## src/rtl/rand_buffer.sv

```systemverilog
// Buffers random words from the upstream generator in a small FWFT FIFO.
// The head word is also exposed as a threshold hit and as an index scaled into [0, range).
module rand_buffer #(
  parameter int unsigned DEPTH = 8,
  parameter int unsigned WIDTH = 32
) (
  input  logic                     clk,
  input  logic                     rst,
  input  logic [WIDTH-1:0]         rand_in,
  input  logic                     rand_strobe,
  input  logic                     out_ready,
  input  logic [WIDTH-1:0]         prob_thresh,
  input  logic [15:0]              range,
  output logic                     out_valid,
  output logic [WIDTH-1:0]         out_data,
  output logic                     out_hit,
  output logic [15:0]              out_idx,
  output logic [$clog2(DEPTH):0]   level,
  output logic [7:0]               drop_cnt
);

  localparam int unsigned AW = $clog2(DEPTH);
  localparam int unsigned LW = AW + 1;

  logic [WIDTH-1:0] mem [DEPTH];
  logic [AW-1:0]    wr_ptr;
  logic [AW-1:0]    rd_ptr;
  logic             full;
  logic             push;
  logic             pop;
  logic             drop;
  logic [LW-1:0]    level_next;
  logic [31:0]      prod;

  // Handshake decode; a full FIFO still accepts a word when the head leaves this cycle.
  always_comb begin
    full       = (level == LW'(DEPTH));
    pop        = out_valid & out_ready;
    push       = rand_strobe & (~full | pop);
    drop       = rand_strobe & full & ~pop;
    level_next = level;
    if (push && !pop) begin
      level_next = level + LW'(1);
    end else if (pop && !push) begin
      level_next = level - LW'(1);
    end
  end

  always_ff @(posedge clk or negedge rst) begin
    if (!rst) begin
      wr_ptr    <= '0;
      rd_ptr    <= '0;
      level     <= '0;
      out_valid <= 1'b0;
      drop_cnt  <= '0;
    end else begin
      if (push) wr_ptr <= wr_ptr + AW'(1);
      if (pop)  rd_ptr <= rd_ptr + AW'(1);
      level     <= level_next;
      out_valid <= (level_next != '0);
      if (drop && drop_cnt != 8'hFF) drop_cnt <= drop_cnt + 8'd1;
    end
  end

  // Storage is not reset; it is hidden behind out_valid.
  always_ff @(posedge clk) begin
    if (push) mem[wr_ptr] <= rand_in;
  end

  // Head-word views: FWFT data, threshold compare and multiply-shift range scaling.
  always_comb begin
    out_data = mem[rd_ptr];
    out_hit  = (out_data < prob_thresh);
    prod     = 32'(out_data[WIDTH-1 -: 16]) * 32'(range);
    out_idx  = 16'(prod >> 16);
  end

endmodule

```

## config.mk

```make
export PLATFORM = asap7
export DESIGN_NAME = rand_buffer
export DESIGN_NICKNAME = d
export VERILOG_FILES = /design/src/rtl/rand_buffer.sv
export SDC_FILE = /design/constraint.sdc
export NUM_CORES = 1
export LEC_CHECK = 0
export ABC_AREA = 1
export BUFFER_PORTS_ARGS = -buffer_cell BUFx4_ASAP7_75t_R
export CORE_AREA = 1 1 26.5 26.7
export CORNER = TC
export DETAILED_ROUTE_END_ITERATION = 10
export DIE_AREA = 0 0 27.5 27.7
export PLACE_DENSITY = 0.72
export SETUP_SLACK_MARGIN = 30.0
export SLEW_MARGIN = 10
export SYNTH_ARGS = -nofsm -noshare
export SYNTH_HDL_FRONTEND = slang
export SYNTH_SLANG_ARGS = --single-unit
export TNS_END_PERCENT = 100
```

## constraint.sdc

```tcl
# times in ps, capacitances in fF
create_clock -name clk -period 1090 [get_ports clk]
set_clock_uncertainty 15 [all_clocks]
set_input_delay 163.5 -clock clk [delete_from_list [all_inputs] [get_ports clk]]
set_output_delay 163.5 -clock clk [all_outputs]
set_load 2 [all_outputs]
```

**Word level (Yosys, flattened, before mapping)**

Memories as Yosys holds them, arrays and structs flattened.
Index checks and enable logic that the tools add are counted.

- Bits in writable memories: 256
- Bits of input ports: 84
- Register bits after elaboration: 19
- Logic and storage cells: 32
- Output and inout port bits: 62
- Memories kept: 1

Memories:

| name | words | width | read ports | clocked after memory_dff | wr ports | line | text |
|---|---|---|---|---|---|---|---|
| mem | 8 | 32 | 1 | 0 | 1 | 25 | `logic [WIDTH-1:0] mem [DEPTH];` |

- Magnitude comparators: 1
- Muxes and demuxes: 4
- Reductions and logical operators: 6
- Multipliers: 1
- Bitwise logic cells: 7
- Equal/unequal tests: 2
- $add $sub $neg: 5

Operators with widths:

| cell | number |
|---|---|
| 32-bit < comparator | 1 |
| 16-bit by 16-bit multiplier with 32-bit output | 1 |
| 8-bit by 1-bit adder with 8-bit output (second input constant) | 1 |
| 4-bit 2-to-1 mux | 2 |
| 8-bit != test (second input constant) | 1 |
| 3-bit by 1-bit adder with 3-bit output (second input constant) | 2 |
| 4-bit by 1-bit adder with 4-bit output (second input constant) | 1 |
| 1-bit AND | 4 |
| 4-bit equality test (second input constant) | 1 |
| 4-bit nonzero test | 1 |
| 4-bit by 1-bit subtractor with 4-bit output (second input constant) | 1 |
| 1-bit logical AND | 3 |
| 1-bit zero test | 2 |
| 1-bit 2-to-1 mux | 2 |
| 1-bit inverter | 2 |
| 1-bit OR | 1 |

**Longest topological paths before layout**

Gate-level depths: netlist of the first run.

- Word-level depth: 9
- Mapped depth: 35
- Gate-level depth less buffers: 31

**Worst setup path after synthesis of the first run**

OpenSTA, ideal clock, no wires.

- Kind: register -> output
- Start point: reg rd_ptr[0]
- End point: out out_idx[15]
- Arrival time: 989.8 ps
- Path slack: -78.3 ps
- Data required time: 911.5 ps
- Path buffers: 6
- Stages on the path, launching flop included: 36
- Cell sequence: DFFASRHQNx1 > BUFx6f > BUFx12f > BUFx6f > BUFx2 > BUFx2 > OA21x2 > AO221x1 > NAND2x1 > NAND2x1 > BUFx2 > AND2x2 > FAx1 > INVx1 > FAx1 > INVx1 > FAx1 > INVx1 > FAx1 > INVx1 > FAx1 > INVx1 > FAx1 > AND2x2 > INVx1 > AND3x1 > AND4x1 > AND3x1 > INVx1 > AOI21x1 > AOI21x1 > AOI21x1 > INVx1 > NAND2x1 > NAND2x1 > NAND3x1

- Cells in the longest elaborated chain, start to end: 2

RTL lines:

| item | line | text |
|---|---|---|
| start: declaration | 27 | `logic [AW-1:0] rd_ptr;` |
| start signal: assignment | 58 | `if (pop) rd_ptr <= rd_ptr + AW'(1);` |
| memory read 8 x 32 bit | -- |  |
| via out_data[27] | 15 | `output logic [WIDTH-1:0] out_data,` |
| 16-bit by 16-bit multiplier with 32-bit output | 74 | `prod = 32'(out_data[WIDTH-1 -: 16]) * 32'(range);` |
| end: declaration | 17 | `output logic [15:0] out_idx,` |

The timed path passes the listed nets, and every way through them passes these cells.

**Worst setup path in the final report of the first run**

- Start point: reg rd_ptr[1]
- End point: out out_idx[15]

- Cells in the longest elaborated chain, start to end: 2

RTL lines:

| item | line |
|---|---|
| memory read 8 x 32 bit | -- |
| 16-bit by 16-bit multiplier with 32-bit output | 74 |

Every way passes these cells.

==> reports/metrics.cfg, run 1 <==
[status]
status = complete, but fails checks
violations = negative setup slack

[routing]
viasPerCell = 6.95
routed_wl_um = 7040
dr.pass1.iters = 6
drt_iter0_markers = 540
drc = 0
wl_per_cell_um = 2.08
vias = 23600
ant_nets = 0

[setup_path]
rrSetupSlack_ps = 588
path_delay_family = adder cells
start_kind = flip-flop
worst_path_most_repeated_cell = INVx1
crit_buf_inv = 11
crit_end = out_idx[15]
worst-path-max-fanout = 12
crit_cells = 32
cp_data_required_time_ps = 912
end_kind = primary output
cp.arrival_ps = 1010
cp_slowest_cell = DFFASRHQNx1
rr_endpoint = mem[6][26]
r2r_cells = 9
r2r-start = out_valid
crit_start = rd_ptr[1]
slowest_delay_ps = 77
worst-setup-path-type = reg2out

[grt]
gr-usage-all-layers = 0.111
grt_pass1_vias = 22500
grt_pass1_wl_um = 11200
grt_max_degree = 65
overflow = 0

[timing]
finalMaxSlewViolations = 0
timing.fmax_mhz = 842
rsz0062_at_grt = true
min_period_over_period = 1.09
period_minus_slack_ps = 1188
worst_slew_pin_slew_ps = 228
max_slew_margin = 0.287
final_hold_viol_count = 0
setup_slack_ps = -98.1
setup_viol = 16

[cts]
cts_buffers = 15
clk_latency_ps = 85
root_buffer = BUFx8
cts_num_sinks = 275
cts_tree = built
cts.clk_slew.worst_paths_ps = 19
cts_buffer_depth = 3
htreeDepth = 1

[finish]
drive_gt1_frac = 0.311
antenna_cells_inserted = 0
final_nets = 3416
n_fill_cell = 3410
area_growth_pct = 13.7

[floorplanning]
die_x_um = 27.5
rows = 94
fp.dieH_um = 27.7
ios = 146
start_util = 0.497
die_area_um2 = 762
coreArea_um2 = 646

[logic_synthesis]
ys_ff_latch = 275
synth_area_um2 = 321
avgSynthCellArea_um2 = 0.112
ys.warnings.count = 1
ys_seq_area_frac = 0.255
yosysUniqueCellTypes = 41
syn_inst = 2867

[run]
maxCapViolCount = 0

[placed_design]
preCtsSetupSlack_ps = -29.3
io_buffers = 145
place_congestion = 0.699
dpl.hpwl_um = 5490

[hold_path]
hold_path.class = reg2reg

## timing repair
| item | CTS | global route |
|---|---|---|
| pin swaps | 113 | 28 |
| setup buffers | 38 | 12 |
| cloned | 5 | 0 |
| endpoints found under the setup margin | 16 | 16 |
| hold buffers | 0 | 0 |
| gates resized for setup | 72 | 6 |
## stage by stage
stage	cell area, um2	cells	TNS (ps)	hold WS (ps)	utilization
4_1_cts	364	3379	-1299	50.1	0.563
3_5_place_dp	351	3311	-276	49.6	0.544
6_report	365	3391	-1360	49.8	0.566
2_1_floorplan	325	2885	-40.3	48.0	-
3_3_place_gp	351	3311	-170	49.3	0.544
5_1_grt	365	3391	-2065	51.5	0.566
## flip-flops by register name (all words and copies together), names as in the netlist
signal / count
out_valid: 1
drop_cnt: 8
level: 4
mem: 256
rd_ptr: 3
wr_ptr: 3
## routing by layer
metal / vias to the layer above / global-route usage / wire [um]
M1: 8942 / - / -
M2: 13100 / 0.243 / 2380
M3: 1360 / 0.250 / 3700
M4: 203 / 0.0160 / 683
M5: 2 / 0.0265 / 264
M6: 2 / 0.0000808 / 0
M7: - / 0.00183 / 13
## worst register-to-register path, delay by kind of cell, from the launching register on
family / cells / stage delay [ps]
buf+inv: 2 / 122
simple gates: 6 / 268
compound gates: 1 / 27
flops: 1 / 62
## final cells by class
cell class / instances / area, um2 / area share
well taps: 236 / 6.88 / 0.0188
inverters: 643 / 28.3 / 0.0776
flip-flops and latches: 275 / 81.9 / 0.224
multi-input cells: 1805 / 202 / 0.553
clock buffers: 19 / 5.25 / 0.0144
repair buffers: 388 / 39.2 / 0.107
tie cells: 19 / 0.831 / 0.00228
clock inverters: 6 / 0.758 / 0.00208
## synthesized netlist by cell type (all sizes together)
library cell	instances	area, um2
OR2	8	0.700
DFFASRHQN	19	7.20
AND4	4	0.408
XOR2	98	15.7
XNOR2	20	3.24
BUF	144	11.1
OA21	161	16.4
AOI21	63	7.35
AND2	221	19.4
TIEHI	1	0.0437
AOI22	7	1.02
OR3	16	1.40
OA22	10	1.46
OAI21	49	5.72
AOI211	3	0.525
NOR2	319	28.3
DFFHQN	256	74.6
AND3	32	2.80
AO22	5	0.656
OAI22	2	0.292
OR4	2	0.204
AO21	350	30.6
OA211	11	1.28
AO32	8	0.933
FA	185	37.8
NAND3	5	0.802
INV	643	28.2
AO221	52	7.58
AOI221	1	0.204
NAND2	172	15.1
## worst min path at each step
stage | end | startpoint | cells past startpoint
after global placement | mem[6][4] | mem[6][4] | 2
after CTS | mem[2][10] | mem[2][10] | 2
after floorplan | mem[6][4] | mem[6][4] | 2
after global routing | mem[6][29] | mem[6][29] | 2
after detailed placement | mem[2][21] | mem[2][21] | 2
final | mem[2][0] | mem[2][0] | 2
## kinds of logic (layout without fill, tap and decap cells)
| group | Yosys count | in the layout | synth area share |
|---|---|---|---|
| buf+inv | 787 | 1056 | 0.123 |
| simple gates | 779 | 780 | 0.215 |
| compound gates | 722 | 722 | 0.231 |
| flops | 275 | 275 | 0.255 |
| fa+ha+maj | 185 | 185 | 0.118 |
| xor+xnor | 118 | 118 | 0.0590 |
| other cells | 1 | 19 | 0.000136 |
## cells in the final DEF (no fill, tap or decap), types with 20 or more instances in the layout
cell,Yosys,layout
NOR2x1,313,313
AO221x1,52,52
DFFHQNx1,256,256
AND3x1,32,31
BUFx3,3,200
AO21x1,348,348
OAI21x1,49,49
NAND2x2,1,20
NAND2x1,171,152
AND2x2,220,206
FAx1,185,185
XOR2x2,98,98
BUFx6f,4,44
AOI21x1,63,63
INVx1,637,633
BUFx4,0,132
OA21x2,161,161
Power of run 1 is left out: the tool's default activity adds up to more than one toggle a clock period on the data nets, which glitch-free logic cannot reach.
==> run 2: changes to the inputs <==
--- a/config.mk
+++ b/config.mk
@@ -12,6 +12,7 @@
 export DETAILED_ROUTE_END_ITERATION = 10
 export DIE_AREA = 0 0 27.5 27.7
 export PLACE_DENSITY = 0.72
+export RECOVER_POWER = 50
 export SETUP_SLACK_MARGIN = 30.0
 export SLEW_MARGIN = 10
 export SYNTH_ARGS = -nofsm -noshare
==> run 2 against run 1 <==
- critical path depth unchanged
- maximum frequency about the same
- cell count unchanged
- global-route usage unchanged
- the run ends with max-slew violations, negative setup slack unresolved
- setup slack better by 0.49 ps
- register-to-register slack about the same
- sequential share of layout area about the same
- hold slack unchanged
==> reports/metrics.cfg, run 2 (synthesized netlist as in run 1, its figures left out) <==
[timing]
max_slew_margin = -0.00177  ; was 0.287
timing.fmax_mhz = 842  ; about the same
final_hold_viol_count = 0  ; unchanged
min_period_over_period = 1.09  ; about the same
finalMaxSlewViolations = 6  ; was 0
setup_viol = 16  ; unchanged
setup_slack_ps = -97.6  ; was -98.1 ps
period_minus_slack_ps = 1188  ; about the same
worst_slew_pin_slew_ps = 321  ; was 228 ps
rsz0062_at_grt = true  ; unchanged

[cts]
root_buffer = BUFx8  ; unchanged
htreeDepth = 1  ; unchanged
cts_hold_buffers = 0  ; unchanged
cts_buffer_depth = 3  ; unchanged
cts_num_sinks = 275  ; unchanged
clk_latency_ps = 85  ; about the same
cts_tree = built  ; unchanged
cts_buffers = 15  ; unchanged
cts.clk_slew.worst_paths_ps = 19  ; about the same

[placed_design]
post_dp_cell_area_um2 = 351  ; unchanged
place_congestion = 0.699  ; unchanged
place_inst = 3311  ; unchanged
dpl.hpwl_um = 5490  ; unchanged
preCtsSetupSlack_ps = -29.3  ; unchanged
io_buffers = 145  ; unchanged

[finish]
drive_gt1_frac = 0.311  ; unchanged
largest_reg_flops = 256  ; unchanged
utilization = 0.565  ; was 0.566
final_nets = 3416  ; unchanged
top_register = mem  ; unchanged
final_area_um2 = 365  ; about the same
stdcell_count = 3391  ; unchanged
final_cell_mix = 633 x INVx1, 348 x AO21x1, 313 x NOR2x1, 256 x DFFHQNx1, 206 x AND2x2  ; unchanged
area_growth_pct = 13.7  ; about the same
antenna_cells_inserted = 0  ; unchanged
reg_top3 = mem x256, drop_cnt x8, level x4  ; unchanged
final_common_cell = INVx1  ; unchanged

[setup_path]
worst-path-max-fanout = 12  ; unchanged
worst_path_most_repeated_cell = INVx1  ; unchanged
cp_slowest_cell = DFFASRHQNx1  ; unchanged
start_kind = flip-flop  ; unchanged
worst-setup-path-type = reg2out  ; unchanged
slowest_delay_ps = 77  ; about the same
cp.arrival_ps = 1009  ; was 1010 ps
cp_data_required_time_ps = 912  ; about the same
end_kind = primary output  ; unchanged

[floorplanning]
coreArea_um2 = 646  ; unchanged
die_area_um2 = 762  ; unchanged
start_util = 0.497  ; unchanged
die_x_um = 27.5  ; unchanged
fp.dieH_um = 27.7  ; unchanged
ios = 146  ; unchanged
rows = 94  ; unchanged

[run]
maxCapViolCount = 0  ; unchanged

[routing]
routed_wl_um = 7040  ; about the same
wl_m4_um = 682  ; was 683 um
ant_nets = 0  ; unchanged
drt_iter0_markers = 531  ; was 540
wl_m2_um = 2380  ; unchanged
wl_per_cell_um = 2.08  ; about the same
dr.pass1.iters = 5  ; was 6
vias = 23600  ; unchanged
viasPerCell = 6.95  ; unchanged
m3WireLength_um = 3700  ; about the same
drc = 0  ; unchanged

[status]
violations = max-slew violations, negative setup slack  ; was negative setup slack
status = complete, but fails checks  ; unchanged

[grt]
overflow = 0  ; unchanged
gr-usage-all-layers = 0.111  ; unchanged
grt_pass1_wl_um = 11200  ; unchanged
grt_max_degree = 65  ; unchanged
grt_pass1_vias = 22500  ; unchanged

[hold_path]
hold_path.class = reg2reg  ; unchanged

==> run 2: path summary, 6_finish.rpt <==
check                           from          end  slack [ps]  cells past startpoint
max                        rd_ptr[1]  out_idx[15]         -98                     32
min                        mem[2][0]    mem[2][0]          50                      2
min in group asynchronous        rst  drop_cnt[1]          75                      1
max reg2reg                out_valid   mem[6][26]         588                      9
max in group asynchronous        rst    wr_ptr[0]         959                      1
min reg2reg                mem[2][0]    mem[2][0]          50                      2
==> run 2: repair_timing <==
| action | CTS | global route |
|---|---|---|
| setup endpoints to repair | 16 | 16 |
| setup buffers | 38 | 12 |
| pin swaps | 113 | 28 |
| cloned | 5 | 0 |
| gates resized for setup | 72 | 6 |
==> run 2: routing by layer <==
metal / global-route usage / share of wire / up-vias
M1: - / - / 8942
M2: 0.243 / 0.34 / 13000
M3: 0.250 / 0.53 / 1369
M4: 0.0160 / 0.097 / 201
M5: 0.0265 / 0.037 / 2
M6: 0.0000808 / 0 / 2
M7: 0.00183 / 0.0018 / -
==> run 2: stage by stage <==
stage	hold slack [ps]	TNS, ps
2_1_floorplan	48.0	-40.3
3_3_place_gp	49.3	-170
3_5_place_dp	49.6	-276
4_1_cts	50.1	-1299
5_1_grt	51.5	-2065
6_report	49.8	-1354
==> run 2: layout make-up <==
class | instances | area (um2)
inverters | 643 | 28.3
repair buffers | 388 | 39.0
fillers | 3414 | 281
multi-input cells | 1805 | 202
tie cells | 19 | 0.831
flip-flops and latches | 275 | 81.9
well taps | 236 | 6.88
clock buffers | 19 | 5.25
clock inverters | 6 | 0.758
==> run 2: critical path, delay by kind of cell, from the launching register on <==
family / cells / cell delay [ps]
flip-flops: 1 / 77
adder cells (fa/ha/maj): 6 / 255
AND/OR/NAND/NOR: 10 / 227
buffers and inverters: 11 / 228
AO/OA/AOI/OAI: 4 / 86
XOR/XNOR: 1 / 42
Power of run 2 is left out for the same reason.
==> run 3: changes to the inputs <==
--- a/config.mk
+++ b/config.mk
@@ -7,10 +7,10 @@
 export LEC_CHECK = 0
 export ABC_AREA = 1
 export BUFFER_PORTS_ARGS = -buffer_cell BUFx4_ASAP7_75t_R
-export CORE_AREA = 1 1 26.5 26.7
+export CORE_AREA = 1 1 22.6 31.3
 export CORNER = TC
 export DETAILED_ROUTE_END_ITERATION = 10
-export DIE_AREA = 0 0 27.5 27.7
+export DIE_AREA = 0 0 23.6 32.3
 export PLACE_DENSITY = 0.72
 export RECOVER_POWER = 50
 export SETUP_SLACK_MARGIN = 30.0
==> run 3 against run 2 <==
- via count fell by 0.37%
- highest routed layer is now M5
- wire length rose by 2.8%
- count of clock-buffer cells in the layout rose by 3
- the run still ends with max-slew violations, negative setup slack unresolved
- critical path depth fell by 4
- hold slack improved by 0.059 ps
- die area barely moved
- non-clock buffer count fell by 40
- sequential share of layout area rose by 0.35 points
- largest cell class unchanged
==> reports/metrics.cfg, run 3 (synthesized netlist as in run 1, its figures left out) <==
[status]
status = complete, but fails checks  ; unchanged
violations = max-slew violations, negative setup slack  ; unchanged

[grt]
grt_pass1_wl_um = 11400  ; was 11200 um
use_m2 = 0.228  ; was 0.243
gr-usage-all-layers = 0.115  ; was 0.111
grt.busiest_layer = M3  ; unchanged
use_m3 = 0.274  ; was 0.250
overflow = 0  ; unchanged
grt_util_m4 = 0.0168  ; was 0.0160
grt_pass1_vias = 22700  ; was 22.5k
grt_max_degree = 65  ; unchanged

[setup_path]
cp_data_required_time_ps = 912  ; about the same
cp.arrival_ps = 1033  ; was 1009 ps
path_delay_family = adder cells  ; unchanged
end_kind = primary output  ; unchanged
crit_buf_inv = 10  ; was 11
crit_cells = 28  ; was 32
slowest_delay_ps = 74  ; was 77 ps
start_kind = flip-flop  ; unchanged
r2r_cells = 9  ; unchanged
cp_slowest_cell = DFFASRHQNx1  ; unchanged
worst-path-max-fanout = 6  ; was 12
worst-setup-path-type = reg2out  ; unchanged
worst_path_most_repeated_cell = FAx1  ; was INVx1

[timing]
rsz0062_at_grt = true  ; unchanged
final_hold_viol_count = 0  ; unchanged
timing.fmax_mhz = 825  ; was 842 MHz
final.setup.tns_ps = -1732  ; was -1354 ps
worst_slew_pin_slew_ps = 339  ; was 321 ps
holdWs_ps = 49.8  ; about the same
max_slew_margin = -0.0605  ; was -0.00177
min_period_over_period = 1.11  ; was 1.09
finalMaxSlewViolations = 260  ; was 6
setup_viol = 16  ; unchanged
period_minus_slack_ps = 1212  ; was 1188 ps
setup_slack_ps = -122  ; was -97.6 ps

[cts]
cts.clk_slew.worst_paths_ps = 19  ; about the same
htreeDepth = 1  ; unchanged
clk_latency_ps = 85  ; about the same
cts_num_sinks = 275  ; unchanged
root_buffer = BUFx8  ; unchanged
cts_tree = built  ; unchanged
cts_buffers = 15  ; unchanged
cts_hold_buffers = 0  ; unchanged
cts_buffer_depth = 3  ; unchanged

[floorplanning]
ios = 146  ; unchanged
coreArea_um2 = 646  ; about the same
die_area_um2 = 762  ; about the same
rows = 111  ; was 94
die_x_um = 23.6  ; was 27.5 um
start_util = 0.497  ; about the same
fp.dieH_um = 32.3  ; was 27.7 um

[finish]
largest_reg_flops = 256  ; unchanged
area_growth_pct = 11.9  ; was 13.7%
antenna_cells_inserted = 0  ; unchanged
top_register = mem  ; unchanged
final_nets = 3376  ; was 3416
drive_gt1_frac = 0.300  ; was 0.311
utilization = 0.557  ; was 0.565
final_cell_mix = 632 x INVx1, 348 x AO21x1, 311 x NOR2x1, 256 x DFFHQNx1, 209 x AND2x2  ; was 633 x INVx1, 348 x AO21x1, 313 x NOR2x1, 256 x DFFHQNx1, 206 x AND2x2
reg_top3 = mem x256, drop_cnt x8, level x4  ; unchanged
final_common_cell = INVx1  ; unchanged

[routing]
drt_iter0_markers = 471  ; was 531
routed_wl_um = 7240  ; was 7040 um
ant_nets = 0  ; unchanged
wl_per_cell_um = 2.17  ; was 2.08 um
dr.pass1.iters = 4  ; was 5
drc = 0  ; unchanged
viasPerCell = 7.03  ; was 6.95
vias = 23500  ; was 23.6k

[placed_design]
place_congestion = 0.621  ; was 0.699
dpl.hpwl_um = 5740  ; was 5490 um
io_buffers = 145  ; unchanged

[run]
maxCapViolCount = 0  ; unchanged

[hold_path]
hold_depth = 2  ; unchanged
hold_path.class = reg2reg  ; unchanged

[run 3: changes by cell type in the layout (fill, tap and decap cells not counted), sizes merged]
| cell | change |
|---|---|
| BUF | -37 |
| INV | -3 |
[run 3: final cells by class]
class	instances	area, um2
fillers	3392	286
multi-input cells	1805	202
flip-flops and latches	275	81.9
repair buffers	348	34.3
inverters	643	28.3
well taps	222	6.47
clock buffers	22	5.32
tie cells	19	0.831
clock inverters	3	0.656
[run 3: repair_timing]
action,in CTS,in global routing
pin swaps,38,7
setup buffers,13,1
gates cloned,2,0
setup endpoints to repair,16,16
gates resized for setup,26,8
[run 3: path summary, 6_finish.rpt]
path	start	to	slack, ps
min in group asynchronous	rst	rd_ptr[1]	72
worst min-delay path	mem[2][20]	mem[2][20]	50
worst max register to register	out_valid	mem[5][7]	593
worst max-delay path	rd_ptr[0]	out_idx[13]	-122
worst min register to register	mem[2][20]	mem[2][20]	50
max in group asynchronous	rst	drop_cnt[4]	957
[run 3: per-stage QoR]
step           area (um2)  cells  setup slack [ps]
2_1_floorplan         325   2885             -15.8
3_3_place_gp          351   3296             -41.7
3_5_place_dp          351   3296             -47.6
4_1_cts               359   3336              -114
5_1_grt               359   3337              -156
6_report              359   3337              -122
[run 3: routing by layer]
layer	share of wire	wire length, um
M7	0	0
M6	0	0
M5	0.040	291
M4	0.096	695
M3	0.56	4040
M2	0.31	2220
[run 3: worst min-delay path, delay by kind of cell, from the launching register on]
family | cells | cell delay, ps
flip-flops | 1 | 49
buffers and inverters | 1 | 10
AO/OA/AOI/OAI | 1 | 20
Power of run 3 is left out for the same reason.
